$ cat src/rtl/led_ctrl_pkg.sv
// Shared mode/state/direction encodings and pattern helpers for the LED pattern engine.
// Pure definitions: no logic, no latency, no flow control.
package led_ctrl_pkg;

  localparam logic [2:0] MODE_OFF       = 3'd0;
  localparam logic [2:0] MODE_BIN       = 3'd1;
  localparam logic [2:0] MODE_RUN_LIGHT = 3'd2;
  localparam logic [2:0] MODE_PINGPONG  = 3'd3;
  localparam logic [2:0] MODE_FILL      = 3'd4;

  typedef enum logic {ST_RUN = 1'b0, ST_PAUSE = 1'b1} state_t;

  localparam logic DIR_FWD = 1'b0;
  localparam logic DIR_REV = 1'b1;

  localparam logic [7:0] INIT_OFF       = 8'h00;
  localparam logic [7:0] INIT_BIN       = 8'h00;
  localparam logic [7:0] INIT_RUN_LIGHT = 8'h01;
  localparam logic [7:0] INIT_PINGPONG  = 8'h01;
  localparam logic [7:0] INIT_FILL      = 8'h00;

  function automatic logic [7:0] init_pattern(input logic [2:0] mode);
    logic [7:0] p;
    case (mode)
      MODE_BIN:       p = INIT_BIN;
      MODE_RUN_LIGHT: p = INIT_RUN_LIGHT;
      MODE_PINGPONG:  p = INIT_PINGPONG;
      MODE_FILL:      p = INIT_FILL;
      default:        p = INIT_OFF;
    endcase
    return p;
  endfunction

  // Returns {next_dir, next_led}; only ping-pong alters the direction (bounce at the ends).
  function automatic logic [8:0] step_pattern(input logic [2:0] mode, input logic [7:0] led,
                                              input logic dir);
    logic [7:0] nxt;
    logic       nd;
    nxt = 8'h00;
    nd  = dir;
    case (mode)
      MODE_BIN:       nxt = (dir == DIR_FWD) ? led + 8'd1 : led - 8'd1;
      MODE_RUN_LIGHT: nxt = (dir == DIR_FWD) ? {led[6:0], led[7]} : {led[0], led[7:1]};
      MODE_PINGPONG: begin
        if (dir == DIR_FWD) begin
          nxt = {led[6:0], 1'b0};
          if (nxt == 8'h80) nd = DIR_REV;
        end else begin
          nxt = {1'b0, led[7:1]};
          if (nxt == 8'h01) nd = DIR_FWD;
        end
      end
      MODE_FILL: begin
        if (dir == DIR_FWD) nxt = (led == 8'hFF) ? 8'h00 : {led[6:0], 1'b1};
        else                nxt = (led == 8'h00) ? 8'hFF : {1'b0, led[7:1]};
      end
      default:        nxt = 8'h00;
    endcase
    return {nd, nxt};
  endfunction

endpackage

$ cat src/rtl/pb_debounce.sv
// One active-low button: 2-flop sync, stability counter, one-cycle registered press pulse.
// Pulse arrives DB_CYCLES+3 cycles after a settled raw press; no backpressure (free-running).
module pb_debounce #(
  parameter int DB_CYCLES = 1000000
) (
  input  logic clk,
  input  logic rst,
  input  logic pb_raw,
  output logic pb_press
);

  localparam int CW = (DB_CYCLES > 1) ? $clog2(DB_CYCLES) : 1;

  logic [1:0]    sync;
  logic [CW-1:0] cnt;
  logic          level;
  logic          level_d;

  always_ff @(posedge clk or negedge rst) begin
    if (!rst) begin
      sync     <= 2'b11;
      cnt      <= '0;
      level    <= 1'b1;
      level_d  <= 1'b1;
      pb_press <= 1'b0;
    end else begin
      sync     <= {sync[0], pb_raw};
      level_d  <= level;
      pb_press <= level_d & ~level;
      if (sync[1] == level) begin
        cnt <= '0;
      end else if (cnt == CW'(DB_CYCLES - 1)) begin
        level <= sync[1];
        cnt   <= '0;
      end else begin
        cnt <= cnt + CW'(1);
      end
    end
  end

endmodule

$ cat src/rtl/led_pattern_ctrl.sv
// Button/switch front end plus run/pause pattern engine driving eight LEDs.
// LEDs update one cycle after a step enable or step-button pulse; no backpressure.
module led_pattern_ctrl
  import led_ctrl_pkg::*;
#(
  parameter int DB_CYCLES   = 1000000,
  parameter int TICK_CYCLES = 12500000
) (
  input  logic       clk,
  input  logic       rst,
  input  logic [3:0] usr_pb,
  input  logic [4:0] usr_dipsw,
  output logic [7:0] led,
  output logic [3:0] pb_pulse,
  output logic       paused
);

  localparam int TW = (TICK_CYCLES > 1) ? $clog2(TICK_CYCLES) : 1;

  for (genvar g = 0; g < 4; g++) begin : g_pb
    pb_debounce #(.DB_CYCLES(DB_CYCLES)) u_db (
      .clk      (clk),
      .rst      (rst),
      .pb_raw   (usr_pb[g]),
      .pb_press (pb_pulse[g])
    );
  end

  logic [4:0] dip_s1, dip_s2;
  logic [2:0] mode_s;
  logic [1:0] speed_s;

  always_ff @(posedge clk or negedge rst) begin
    if (!rst) begin
      dip_s1 <= '1;
      dip_s2 <= '1;
    end else begin
      dip_s1 <= usr_dipsw;
      dip_s2 <= dip_s1;
    end
  end

  assign mode_s  = dip_s2[2:0];
  assign speed_s = dip_s2[4:3];

  logic [TW-1:0] base_cnt;
  logic [1:0]    wrap_cnt;
  logic          base_wrap;
  logic          step_en;

  // >= rather than == so a speed decrease mid-count cannot stall the divider.
  assign base_wrap = (base_cnt == TW'(TICK_CYCLES - 1));
  assign step_en   = base_wrap && (wrap_cnt >= speed_s);

  always_ff @(posedge clk or negedge rst) begin
    if (!rst) begin
      base_cnt <= '0;
      wrap_cnt <= '0;
    end else begin
      base_cnt <= base_wrap ? '0 : base_cnt + TW'(1);
      if (base_wrap) wrap_cnt <= (wrap_cnt >= speed_s) ? 2'd0 : wrap_cnt + 2'd1;
    end
  end

  state_t     state;
  logic       dir;
  logic [2:0] mode_q;
  logic       dir_t;
  logic       do_step;
  logic [8:0] stepped;

  // Step source depends on the pre-toggle state; a same-cycle PB2 toggle is already applied.
  always_comb begin
    dir_t   = dir ^ pb_pulse[2];
    do_step = (state == ST_RUN) ? step_en : pb_pulse[1];
    stepped = step_pattern(mode_q, led, dir_t);
  end

  always_ff @(posedge clk or negedge rst) begin
    if (!rst) begin
      state  <= ST_RUN;
      dir    <= DIR_FWD;
      mode_q <= MODE_OFF;
      led    <= 8'h00;
      paused <= 1'b0;
    end else begin
      if (pb_pulse[0]) begin
        state  <= (state == ST_RUN) ? ST_PAUSE : ST_RUN;
        paused <= (state == ST_RUN);
      end
      if (mode_s != mode_q) begin
        mode_q <= mode_s;
        led    <= init_pattern(mode_s);
        dir    <= DIR_FWD;
      end else if (pb_pulse[3]) begin
        led <= init_pattern(mode_q);
        dir <= dir_t;
      end else if (do_step) begin
        led <= stepped[7:0];
        dir <= stepped[8];
      end else begin
        dir <= dir_t;
      end
    end
  end

endmodule

$ cat config.mk
export PLATFORM = ihp-sg13g2
export DESIGN_NAME = led_pattern_ctrl
export DESIGN_NICKNAME = d
export VERILOG_FILES = /design/src/rtl/led_ctrl_pkg.sv /design/src/rtl/pb_debounce.sv /design/src/rtl/led_pattern_ctrl.sv
export SDC_FILE = /design/constraint.sdc
export NUM_CORES = 1
export LEC_CHECK = 0
export BUFFER_PORTS_ARGS = -buffer_cell sg13g2_buf_2
export CAP_MARGIN = 20
export CORE_MARGIN = 20
export CORE_UTILIZATION = 61
export DETAILED_ROUTE_END_ITERATION = 6
export PLACE_DENSITY_LB_ADDON = 0.1
export SYNTH_ARGS = -nofsm -noshare
export SYNTH_HDL_FRONTEND = slang
export SYNTH_HIERARCHICAL = 1
export SYNTH_SLANG_ARGS = --single-unit
$ cat constraint.sdc
create_clock -name clk -period 1.8 [get_ports clk]
set_clock_uncertainty 0.2 [all_clocks]
set_input_delay 0.36 -clock clk [delete_from_list [all_inputs] [get_ports clk]]
set_output_delay 0.36 -clock clk [all_outputs]
set_load 0.01 [all_outputs]
==> flow_summary_export.csv, run 1 <==
group,metric,value,unit
placement,gp_congestion,0.496,
final_layout,syn2layout_area_growth,15.8,%
yosys,ys.flop_type,"dfrbpq_1",
floorplan,rows,38,
floorplan,core_area,21400,µm²
critical_path,cp-end-kind,"flip-flop",
yosys,ys_seq_area_share,53.5,%
global_routing,grt_pass1_wl,35900,µm
sta,max_freq,598,MHz
drt,via_per_inst,6.65,
yosys,yosysTopAreaCellShare,53.5,%
clock_network,clkSinkCount,149,
worst_hold_path,hp-class,"reg2reg",
drt,antenna_left,0,
sta,fin_crit_sh,92.9,%
yosys,synth_seq_cells,149,
status,violations,"max-fanout violations",
yosys,syn_inst,772,
floorplan,die_h,190,µm
floorplan,die-area,35900,µm²
yosys,ys_top_cells_by_area,"dfrbpq_1 54%, xnor2_1 5.5%, nor2_1 4.1%",
sta,setup_viol,0,
sta,finalCriticalPeriod,1.67,ns
final_layout,drive_gt1_share,9.07,%
critical_path,path_max_fanout,5,
sta,hold_ws,0.00385,ns
final_layout,instances_no_fill,904,
clock_network,clk_latency,0.37,ns
placement,io_buffers,23,
yosys,synthDistinctLibCells,32,
yosys,synth_area_leader_cell,"dfrbpq_1",
placement,dpl_worst_slack,0.130,ns
drt,drt-pass1-iter-count,4,
critical_path,critical_path_arrival,1.72,ns
sta,slew_headroom,86.5,%
clock_network,numCtsBuffers,49,
critical_path,cp.required,1.85,ns
global_routing,grt-ovfl-total,0,
global_routing,antenna_found_initial,0,
sta,setup_ws,0.129,ns
sta,slew_viol_final,0,
critical_path,worst-setup-path-type,"reg2reg",
yosys,syn_nets,783,
floorplan,taps,0,
power,power_density,537,nW/µm²
global_routing,grt_max_degree,17,
clock_network,clk_root_buffer_cell,"buf_8",
yosys,ys_warn_count,7,
power,p_leak,0.461,µW
final_layout,multi_input_area,5740,µm²
global_routing,grt_use_total,8.14,%
placement,place_inst,829,
yosys,syn_area,13600,µm²
drt,drt_wl_total,21400,µm
drt,wl_per_cell,23.7,µm
sta,hold_viol,0,
final_layout,ff_latch_area,7300,µm²
drt,remaining_drc_errors,0,
floorplan,die_width,190,µm
clock_network,clk_path_buf_depth,3,
final_layout,nets,906,
clock_network,htreeDepth,5,
floorplan,ioPinCount,24,
final_layout,n_fill_cell,888,
sta,tightest_slew,0.339,ns
clock_network,tritoncts,"done",
yosys,yosys.cell_count.top_type,"dfrbpq_1",
drt,vias,6014,
run,max_cap_violations,0,
status,status,"finished, violations left",
final_layout,n_antenna_cell,0,
critical_path,start_kind,"flip-flop",
yosys,synth_common_cells,"149 x dfrbpq_1, 77 x nor2_1, 52 x inv_1, 52 x xnor2_1, 41 x nand3_1",
floorplan,start_util,63.6,%
power,ir_worst_vdd,0.00425,V
placement,hpwl,15100,µm
sta,drv_fanout,1,
sta,rsz0062_at_grt,"false",
yosys,avgSynthCellArea,17.7,µm²
drt,drt-initial-drc-count,473,
sta,finalSetupTns,0,ns
clock_network,path_clk_slew,0.02,ns
global_routing,grt_pass1_vias,6104,
-- registers in the layout, indices dropped and copies added (netlist names) --
name and cells:
base_cnt 24, g_pb.u_db/cnt 80, wrap_cnt 2, g_pb.u_db/level 4
mode_q 3, g_pb.u_db/sync 8, dip_s2 5, g_pb.u_db/pb_press 4
dir 1, dip_s1 5, led 8, g_pb.u_db/level_d 4
paused 1
-- through the flow --
step | cell area (µm²) | power, µW | util (%)
after global routing | 15800 | 8700 | 73.7
after detailed placement | 14000 | 4730 | 65.3
after global placement | 14000 | 4730 | 65.3
after floorplan | 13600 | 4640 | -
after CTS | 15800 | 8530 | 73.6
final | 15800 | 8480 | 73.7
-- critical path: stages (launching register included) --
cell and delay (ns):
dfrbpq_1 0.23, and4_1 0.23, and4_1 0.23, nand3_1 0.21
nor2_1 0.18, nand3_1 0.13, mux2_1 0.15
-- cell usage in the layout (no fill, tap or decap), types with 12 or more instances in the layout --
cell type	n
and2_1	24
and4_1	12
buf_8	33
nand2_1	39
buf_1	62
o21ai_1	39
nor4_1	32
xor2_1	26
buf_2	27
a221oi_1	24
dlygate4sd3_1	13
xnor2_1	52
nand3_1	41
dfrbpq_1	149
nand3b_1	15
buf_16	16
a21oi_1	21
nor3_1	31
inv_1	63
nor2_1	77
nand4_1	30
-- power breakdown --
part	internal, µW	switching, µW
combinational	69.3	106
sequential	4510	30.6
clock	2650	1120
-- final cells by class --
class                   count  area share (%)
flip-flops and latches    149            46.2
multi-input cells         541            36.3
clock buffers              49            9.52
repair buffers            102            5.74
inverters                  52            1.79
clock inverters            11           0.379
-- cells by family (layout without fill, tap and decap cells) --
| family | count (synthesis) | count (layout) | share of synthesized area [%] |
|---|---|---|---|
| AOI/OAI and AO/OA | 101 | 101 | 8.08 |
| xor gates and xnor gates | 78 | 78 | 8.30 |
| buffers and inverters | 82 | 214 | 4.38 |
| DFF | 149 | 149 | 53.5 |
| muxes | 9 | 9 | 1.20 |
| and+or+nand+nor | 353 | 353 | 24.5 |
-- path summary, 6_finish.rpt --
| check | depth (start not counted) | end | start | slack (ns) |
|---|---|---|---|---|
| setup / recovery | 6 | base_cnt[20] | base_cnt[0] | 0.13 |
| hold / removal | 0 | g_pb[0].u_db/sync[1] | g_pb[0].u_db/sync[0] | 0.004 |
| setup reg to reg | 6 | base_cnt[20] | base_cnt[0] | 0.13 |
| hold reg to reg | 0 | g_pb[0].u_db/sync[1] | g_pb[0].u_db/sync[0] | 0.004 |
| max in group asynchronous | 3 | g_pb[1].u_db/cnt[10] | rst | 0.80 |
| min in group asynchronous | 1 | g_pb[0].u_db/cnt[4] | rst | 0.08 |
-- routing by layer --
metal | global-route usage (%) | vias up | wire, µm
Metal1 | - | 3093 | -
Metal2 | 20.8 | 2796 | 11500
Metal3 | 12.6 | 125 | 9310
Metal4 | 0.198 | 0 | 556
Metal5 | 0 | - | 0
-- what timing repair did --
| action | CTS | global route |
|---|---|---|
| resized for setup | 0 | 0 |
| setup endpoints to repair | 0 | 12 |
| hold buffers | 13 | 0 |
| hold endpoints to repair | 13 | 0 |
| setup buffers | 0 | 2 |
Note: power is estimated with default switching activity, not from simulation.
==> run 2, diff against run 1 <==
--- a/config.mk
+++ b/config.mk
@@ -6,4 +6,5 @@
 export NUM_CORES = 1
 export LEC_CHECK = 0
+export ABC_AREA = 1
 export BUFFER_PORTS_ARGS = -buffer_cell sg13g2_buf_2
 export CAP_MARGIN = 20
==> constraint.sdc (replaced) <==
create_clock -name clk -period 1.8 [get_ports clk]
set_clock_uncertainty 0.2 [all_clocks]
set_input_delay 0.27 -clock clk [delete_from_list [all_inputs] [get_ports clk]]
set_output_delay 0.27 -clock clk [all_outputs]
set_load 0.01 [all_outputs]
==> run 2 against run 1 <==
Against the previous run: critical path depth increased by 13; routed wire length is 1.2% lower; worst hold slack worse by 0.0056 ns; final area decreased by 0.20%; clock-buffer cell count did not move; the flow finishes with violations (negative hold slack, max-fanout violations, negative setup slack); combinational power up 6%; largest cell class unchanged; clock power increased by 1%; first-iteration DRC count shrank 4.7%; global-route usage down 0.059 points; critical endpoint is now g_pb[1].u_db/cnt[1].
==> flow_summary_export.csv, run 2 <==
group,metric,value,unit
status,violations,"negative hold slack, max-fanout violations, negative setup slack",
yosys,syn_inst,781,
critical_path,crit_path_start,"g_pb[1].u_db/cnt[0]",
global_routing,grt_pass1_vias,5806,
yosys,avgSynthCellArea,16.2,µm²
clock_network,htreeDepth,5,
yosys,yosysTopAreaCellShare,57.7,%
final_layout,n_antenna_cell,0,
critical_path,r2r-end,"g_pb[1].u_db/cnt[1]",
floorplan,die_h,184,µm
global_routing,grt_use_total,8.08,%
sta,slew_viol_final,0,
drt,drt-initial-drc-count,451,
placement,hpwl,14000,µm
floorplan,die-area,33900,µm²
global_routing,antenna_found_initial,0,
yosys,synth_area_leader_cell,"dfrbpq_1",
critical_path,cp.required,1.83,ns
yosys,synth_seq_cells,149,
clock_network,tritoncts,"done",
yosys,synthDistinctLibCells,28,
clock_network,clk_latency,0.37,ns
critical_path,timing.rr.start,"g_pb[1].u_db/cnt[0]",
critical_path,path_max_fanout,2,
drt,antenna_left,0,
power,p_leak,0.392,µW
placement,io_buffers,23,
floorplan,ioPinCount,24,
final_layout,final_cell_mix,"140 x dfrbpq_1, 134 x inv_1, 129 x buf_1",
clock_network,clkSinkCount,149,
yosys,ys.flop_type,"dfrbpq_1",
sta,finalCriticalPeriod,1.86,ns
final_layout,top_regs,"g_pb.u_db/cnt: 80 flops, base_cnt: 24 flops",
yosys,syn_nets,792,
drt,wl_per_cell,20.9,µm
yosys,synth_mux_area_share,0.573,%
critical_path,regToRegSetupSlack,-0.06,ns
sta,rsz0062_at_grt,"true",
drt,vias,5958,
final_layout,regMostFlops,"g_pb.u_db/cnt",
sta,max_freq,536,MHz
final_layout,final_common_cell,"dfrbpq_1",
clock_network,path_clk_slew,0.03,ns
yosys,synth-compound-area-share,4.14,%
drt,via_per_inst,5.90,
sta,hold_viol,1,
sta,hold_ws,-0.00180,ns
clock_network,numCtsBuffers,49,
critical_path,start_kind,"flip-flop",
floorplan,core_area,20100,µm²
critical_path,cp-end-kind,"flip-flop",
yosys,ys_top_cells_by_area,"dfrbpq_1 58%, nor2_1 6.9%, nor3_1 6.1%",
floorplan,start_util,63.0,%
final_layout,drive_gt1_share,14.9,%
sta,slew_headroom,86.1,%
yosys,synth_common_cells,"149 x dfrbpq_1, 128 x inv_1, 120 x nor2_1",
run,max_cap_violations,0,
power,power_density,540,nW/µm²
sta,setup_viol,5,
yosys,synthSimpleGateAreaFrac,29.7,%
floorplan,die_width,184,µm
power,ir_worst_vdd,0.0132,V
critical_path,r2r_cells,19,
drt,drt-pass1-iter-count,5,
floorplan,taps,0,
global_routing,grt-ovfl-total,0,
final_layout,nets,1012,
final_layout,syn2layout_area_growth,24.5,%
final_layout,fin_area,15800,µm²
yosys,syn_area,12700,µm²
final_layout,utilization,78.5,%
placement,placed_cell_area,13400,µm²
sta,drv_fanout,1,
worst_hold_path,hp-class,"reg2reg",
final_layout,largest_register_ffs,80,
drt,remaining_drc_errors,0,
global_routing,grt_max_degree,17,
yosys,synth_xor_area_share,2.06,%
yosys,ys_seq_area_share,57.7,%
placement,gp_congestion,0.479,
critical_path,critical_path_arrival,1.89,ns
drt,drt_wl_total,21100,µm
status,status,"finished, violations left",
sta,tightest_slew,0.348,ns
sta,setup_ws,-0.0649,ns
yosys,yosys.cell_count.top_type,"dfrbpq_1",
floorplan,rows,37,
critical_path,cp-endpoint,"g_pb[1].u_db/cnt[1]",
critical_path,worst-setup-path-type,"reg2reg",
power,totalPowerFinal,8520,µW
sta,fin_crit_sh,104,%
clock_network,clk_root_buffer_cell,"buf_8",
yosys,ys_warn_count,7,
clock_network,clk_path_buf_depth,3,
yosys,synth_comb_area_leader,"simple AND/OR/NAND/NOR gates",
global_routing,grt_pass1_wl,33000,µm
==> run 2: area by class of cell <==
class	count	area, µm²
Clock inverter	11	59.9
Timing Repair Buffer	175	1490
Fill cell	777	4310
Inverter	128	706
Sequential cell	149	7320
Multi-Input combinational cell	498	4690
Clock buffer	49	1500
==> run 2: stage by stage <==
step	hold slack, ns	cells	worst slack, ns	setup TNS [ns]
2_1_floorplan	-0.0164	781	-0.131	-0.313
4_1_cts	0.00287	949	0.0160	0
3_5_place_dp	-0.0155	873	0.0243	0
3_3_place_gp	-0.0149	873	0.0361	0
6_report	-0.00180	1010	-0.0649	-0.130
5_1_grt	0.00142	1010	-0.206	-2.28
==> run 2: report_power, final <==
part / total [µW] / internal [µW] / switching [µW]
Sequential: 4530 / 4510 / 19.0
Clock: 3800 / 2650 / 1150
Combinational: 185 / 69.2 / 115
Total: 8520 / 7230 / 1290
==> run 2: cells by family after synthesis <==
family                    after synthesis
AOI/OAI and AO/OA                      57
xor gates and xnor gates               18
buffers and inverters                 134
DFF                                   149
muxes                                   4
and+or+nand+nor                       419
==> run 2: how the worst min path moves through the flow <==
stage | depth (start not counted) | to | slack (ns) | start
finish | 0 | dip_s2[0] | -0.002 | dip_s1[0]
global route | 0 | dip_s2[0] | 0.001 | dip_s1[0]
CTS | 0 | dip_s2[0] | 0.003 | dip_s1[0]
detailed placement | 0 | dip_s2[4] | -0.02 | dip_s1[4]
global placement | 0 | g_pb[3].u_db/sync[1] | -0.01 | g_pb[3].u_db/sync[0]
floorplan | 0 | dip_s2[0] | -0.02 | dip_s1[0]
==> run 2: layer usage <==
metal | part of all wire, % | track usage, % | wire (µm)
Metal2 | 54 | 20.6 | 11500
Metal3 | 42 | 12.6 | 8810
Metal4 | 4.0 | 0.0938 | 847
Metal5 | 0.033 | 0 | 7
==> run 2: repair_timing <==
item                       in CTS  in global routing
setup buffers                   0                 61
gates resized for setup         0                 29
hold buffers                   16                  0
hold endpoints to repair       16                  0
setup endpoints to repair       0                 29
==> run 2: worst max-delay path, stage by stage (launching register included) <==
cell and delay [ns]:
dfrbpq_2 0.19, buf_1 0.07, buf_1 0.07, buf_1 0.06, buf_1 0.06, buf_1 0.06, buf_1 0.08, buf_1 0.09
buf_1 0.07, buf_1 0.06, buf_1 0.07, buf_1 0.07, buf_1 0.07, buf_1 0.06, buf_1 0.06, buf_1 0.07
buf_1 0.09, buf_1 0.07, nor2_1 0.05, nor3_2 0.09
==> run 3, diff against run 2 <==
- SETUP_SLACK_MARGIN: not set -> 0.5
==> run 3 against run 2 <==
Against the previous run: the run ends with max-fanout violations, negative setup slack unresolved; highest routed layer unchanged; utilization up 9.6 points; global-route usage up 1.4 points; sequential power about the same; setup slack worse by 0.074 ns; largest power group unchanged; final area up 12%; via count rose by 26%; routed wire length up 49%; sequential share of layout area is 4.9 points lower; clock power increased by 3%; first-iteration DRC count rose by 65%; combinational power is 14% higher.
==> flow_summary_export.csv, run 3 (synthesis gave the netlist of run 2 again) <==
group,metric,value,unit
floorplan,start_util,63.0,%
critical_path,cp_top_family,"simple AND/OR/NAND/NOR gates",
global_routing,grt_use_total,9.49,%
clock_network,numCtsBuffers,49,
clock_network,clkSinkCount,149,
sta,fin_crit_sh,108,%
critical_path,worstPathCellList,"nand2_2, nor3_2, nand4_1, nor3_2, nand4_1, buf_2, nor3_2, nand3_1, nor2_2, nand2_1, inv_2, nor2_1, nor3_2",
clock_network,tritoncts,"done",
global_routing,grt_pass1_wl,38500,µm
sta,max_freq,516,MHz
sta,slew_headroom,89.2,%
drt,antenna_left,0,
clock_network,clk_root_buffer_cell,"buf_8",
drt,wl_per_cell,27.7,µm
drt,routed-wl-metal4,3340,µm
sta,finalCriticalPeriod,1.94,ns
critical_path,critical_path_arrival,1.98,ns
clock_network,clk_path_buf_depth,3,
final_layout,regMostFlops,"g_pb.u_db/cnt",
final_layout,final_cell_mix,"198 x buf_1, 128 x dfrbpq_1, 97 x inv_1",
clock_network,path_clk_slew,0.03,ns
power,power_density,489,nW/µm²
run,max_cap_violations,0,
critical_path,cp_slowest_stage_delay,0.20,ns
drt,via_per_inst,6.58,
worst_hold_path,whs_path_depth,0,
global_routing,grt_max_degree,17,
placement,gp_congestion,0.481,
floorplan,die-area,33900,µm²
drt,drt-pass1-iter-count,5,
final_layout,syn2layout_area_growth,39.8,%
placement,hpwl,13700,µm
final_layout,largest_register_ffs,80,
final_layout,utilization,88.1,%
floorplan,die_h,184,µm
final_layout,n_antenna_cell,0,
status,status,"finished, violations left",
critical_path,regToRegSetupSlack,-0.14,ns
critical_path,path_max_fanout,3,
critical_path,r2r-end,"base_cnt[21]",
floorplan,core_area,20100,µm²
sta,rsz0062_at_grt,"true",
sta,setup_ws,-0.139,ns
sta,setup_viol,38,
sta,slew_viol_final,0,
power,p_leak,0.329,µW
final_layout,drive_gt1_share,32.0,%
drt,wl_metal2,16500,µm
critical_path,timing.rr.start,"base_cnt[0]",
drt,drt_wl_total,31500,µm
sta,hold_viol,0,
power,ir_worst_vdd,0.00686,V
global_routing,antenna_found_initial,0,
status,violations,"max-fanout violations, negative setup slack",
floorplan,rows,37,
critical_path,start_kind,"flip-flop",
clock_network,clk_latency,0.37,ns
worst_hold_path,hp-class,"reg2reg",
floorplan,die_width,184,µm
drt,drt-initial-drc-count,746,
sta,drv_fanout,1,
worst_hold_path,worstHoldEndpoint,"dip_s2[1]",
critical_path,r2r_cells,13,
critical_path,path_common_cell,"nor3_2",
drt,vias,7483,
final_layout,n_fill_cell,527,
placement,io_buffers,23,
drt,dr_wl_metal3,11600,µm
final_layout,top_regs,"g_pb.u_db/cnt: 80 flops, base_cnt: 24 flops",
critical_path,critPathSlowestCell,"dfrbpq_2",
global_routing,grt_pass1_vias,6330,
power,totalPowerFinal,8650,µW
critical_path,path_buf_inv,2,
worst_hold_path,min-delay-start,"dip_s1[1]",
critical_path,cp-end-kind,"flip-flop",
sta,tightest_slew,0.270,ns
critical_path,worst-setup-path-type,"reg2reg",
drt,remaining_drc_errors,0,
critical_path,cp.required,1.84,ns
floorplan,taps,0,
clock_network,htreeDepth,5,
floorplan,ioPinCount,24,
global_routing,grt-ovfl-total,0,
final_layout,final_common_cell,"buf_1",
final_layout,nets,1139,
[run 3: cell count changes in the layout (fill, tap and decap cells not counted), sizes merged]
cell,previous run,this run
buf,208,335
dlygate4sd3,16,17
[run 3: stage by stage]
stage	hold slack, ns	area [µm²]	setup WS [ns]	TNS (ns)	instances
6_report	0.00576	17700	-0.139	-2.32	1138
5_1_grt	0.0127	17700	-0.255	-6.75	1138
4_1_cts	0.00155	16500	0.0589	0	1068
3_5_place_dp	-0.0150	13300	0.0490	0	860
3_3_place_gp	-0.0137	13300	0.0833	0	860
2_1_floorplan	-0.0164	12800	-0.131	-0.312	781
[run 3: worst max-delay path by stage]
stage                                    from              endpoint  slack [ns]  cells past startpoint
after detailed placement          base_cnt[1]          base_cnt[23]        0.05                     11
after global placement    g_pb[3].u_db/cnt[1]  g_pb[3].u_db/cnt[17]        0.08                     12
after floorplan                   base_cnt[1]          base_cnt[23]       -0.13                     11
final                             base_cnt[0]          base_cnt[21]       -0.14                     13
after CTS                 g_pb[2].u_db/cnt[1]  g_pb[2].u_db/cnt[19]        0.06                     11
after global routing      g_pb[0].u_db/cnt[3]  g_pb[0].u_db/cnt[19]       -0.25                     12
[run 3: what timing repair did]
item / 4_1_cts / 5_1_grt
resized for setup: 100 / 142
setup buffers: 130 / 70
endpoints found under the setup margin: 75 / 90
hold endpoints to repair: 17 / 0
pin swaps: 39 / 67
cloned: 0 / 0
hold buffers: 17 / 0
[run 3: layout make-up]
cell class | count | area [µm²] | area share, %
flip-flops and latches | 149 | 7340 | 41.5
multi-input cells | 498 | 5230 | 29.6
repair buffers | 302 | 2740 | 15.5
clock buffers | 50 | 1510 | 8.55
inverters | 128 | 813 | 4.60
clock inverters | 11 | 59.9 | 0.339
[run 3: layer usage]
metal | global-route usage (%) | part of all wire [%] | vias to the layer above
Metal5 | 0 | 0.30 | -
Metal4 | 0.0938 | 11 | 14
Metal3 | 13.6 | 37 | 584
Metal2 | 25.8 | 52 | 3513
Metal1 | - | - | 3372
[run 3: report_power, final]
part	internal [µW]	switching [µW]
Sequential	4510	21.2
Clock	2660	1240
Combinational	75.6	136
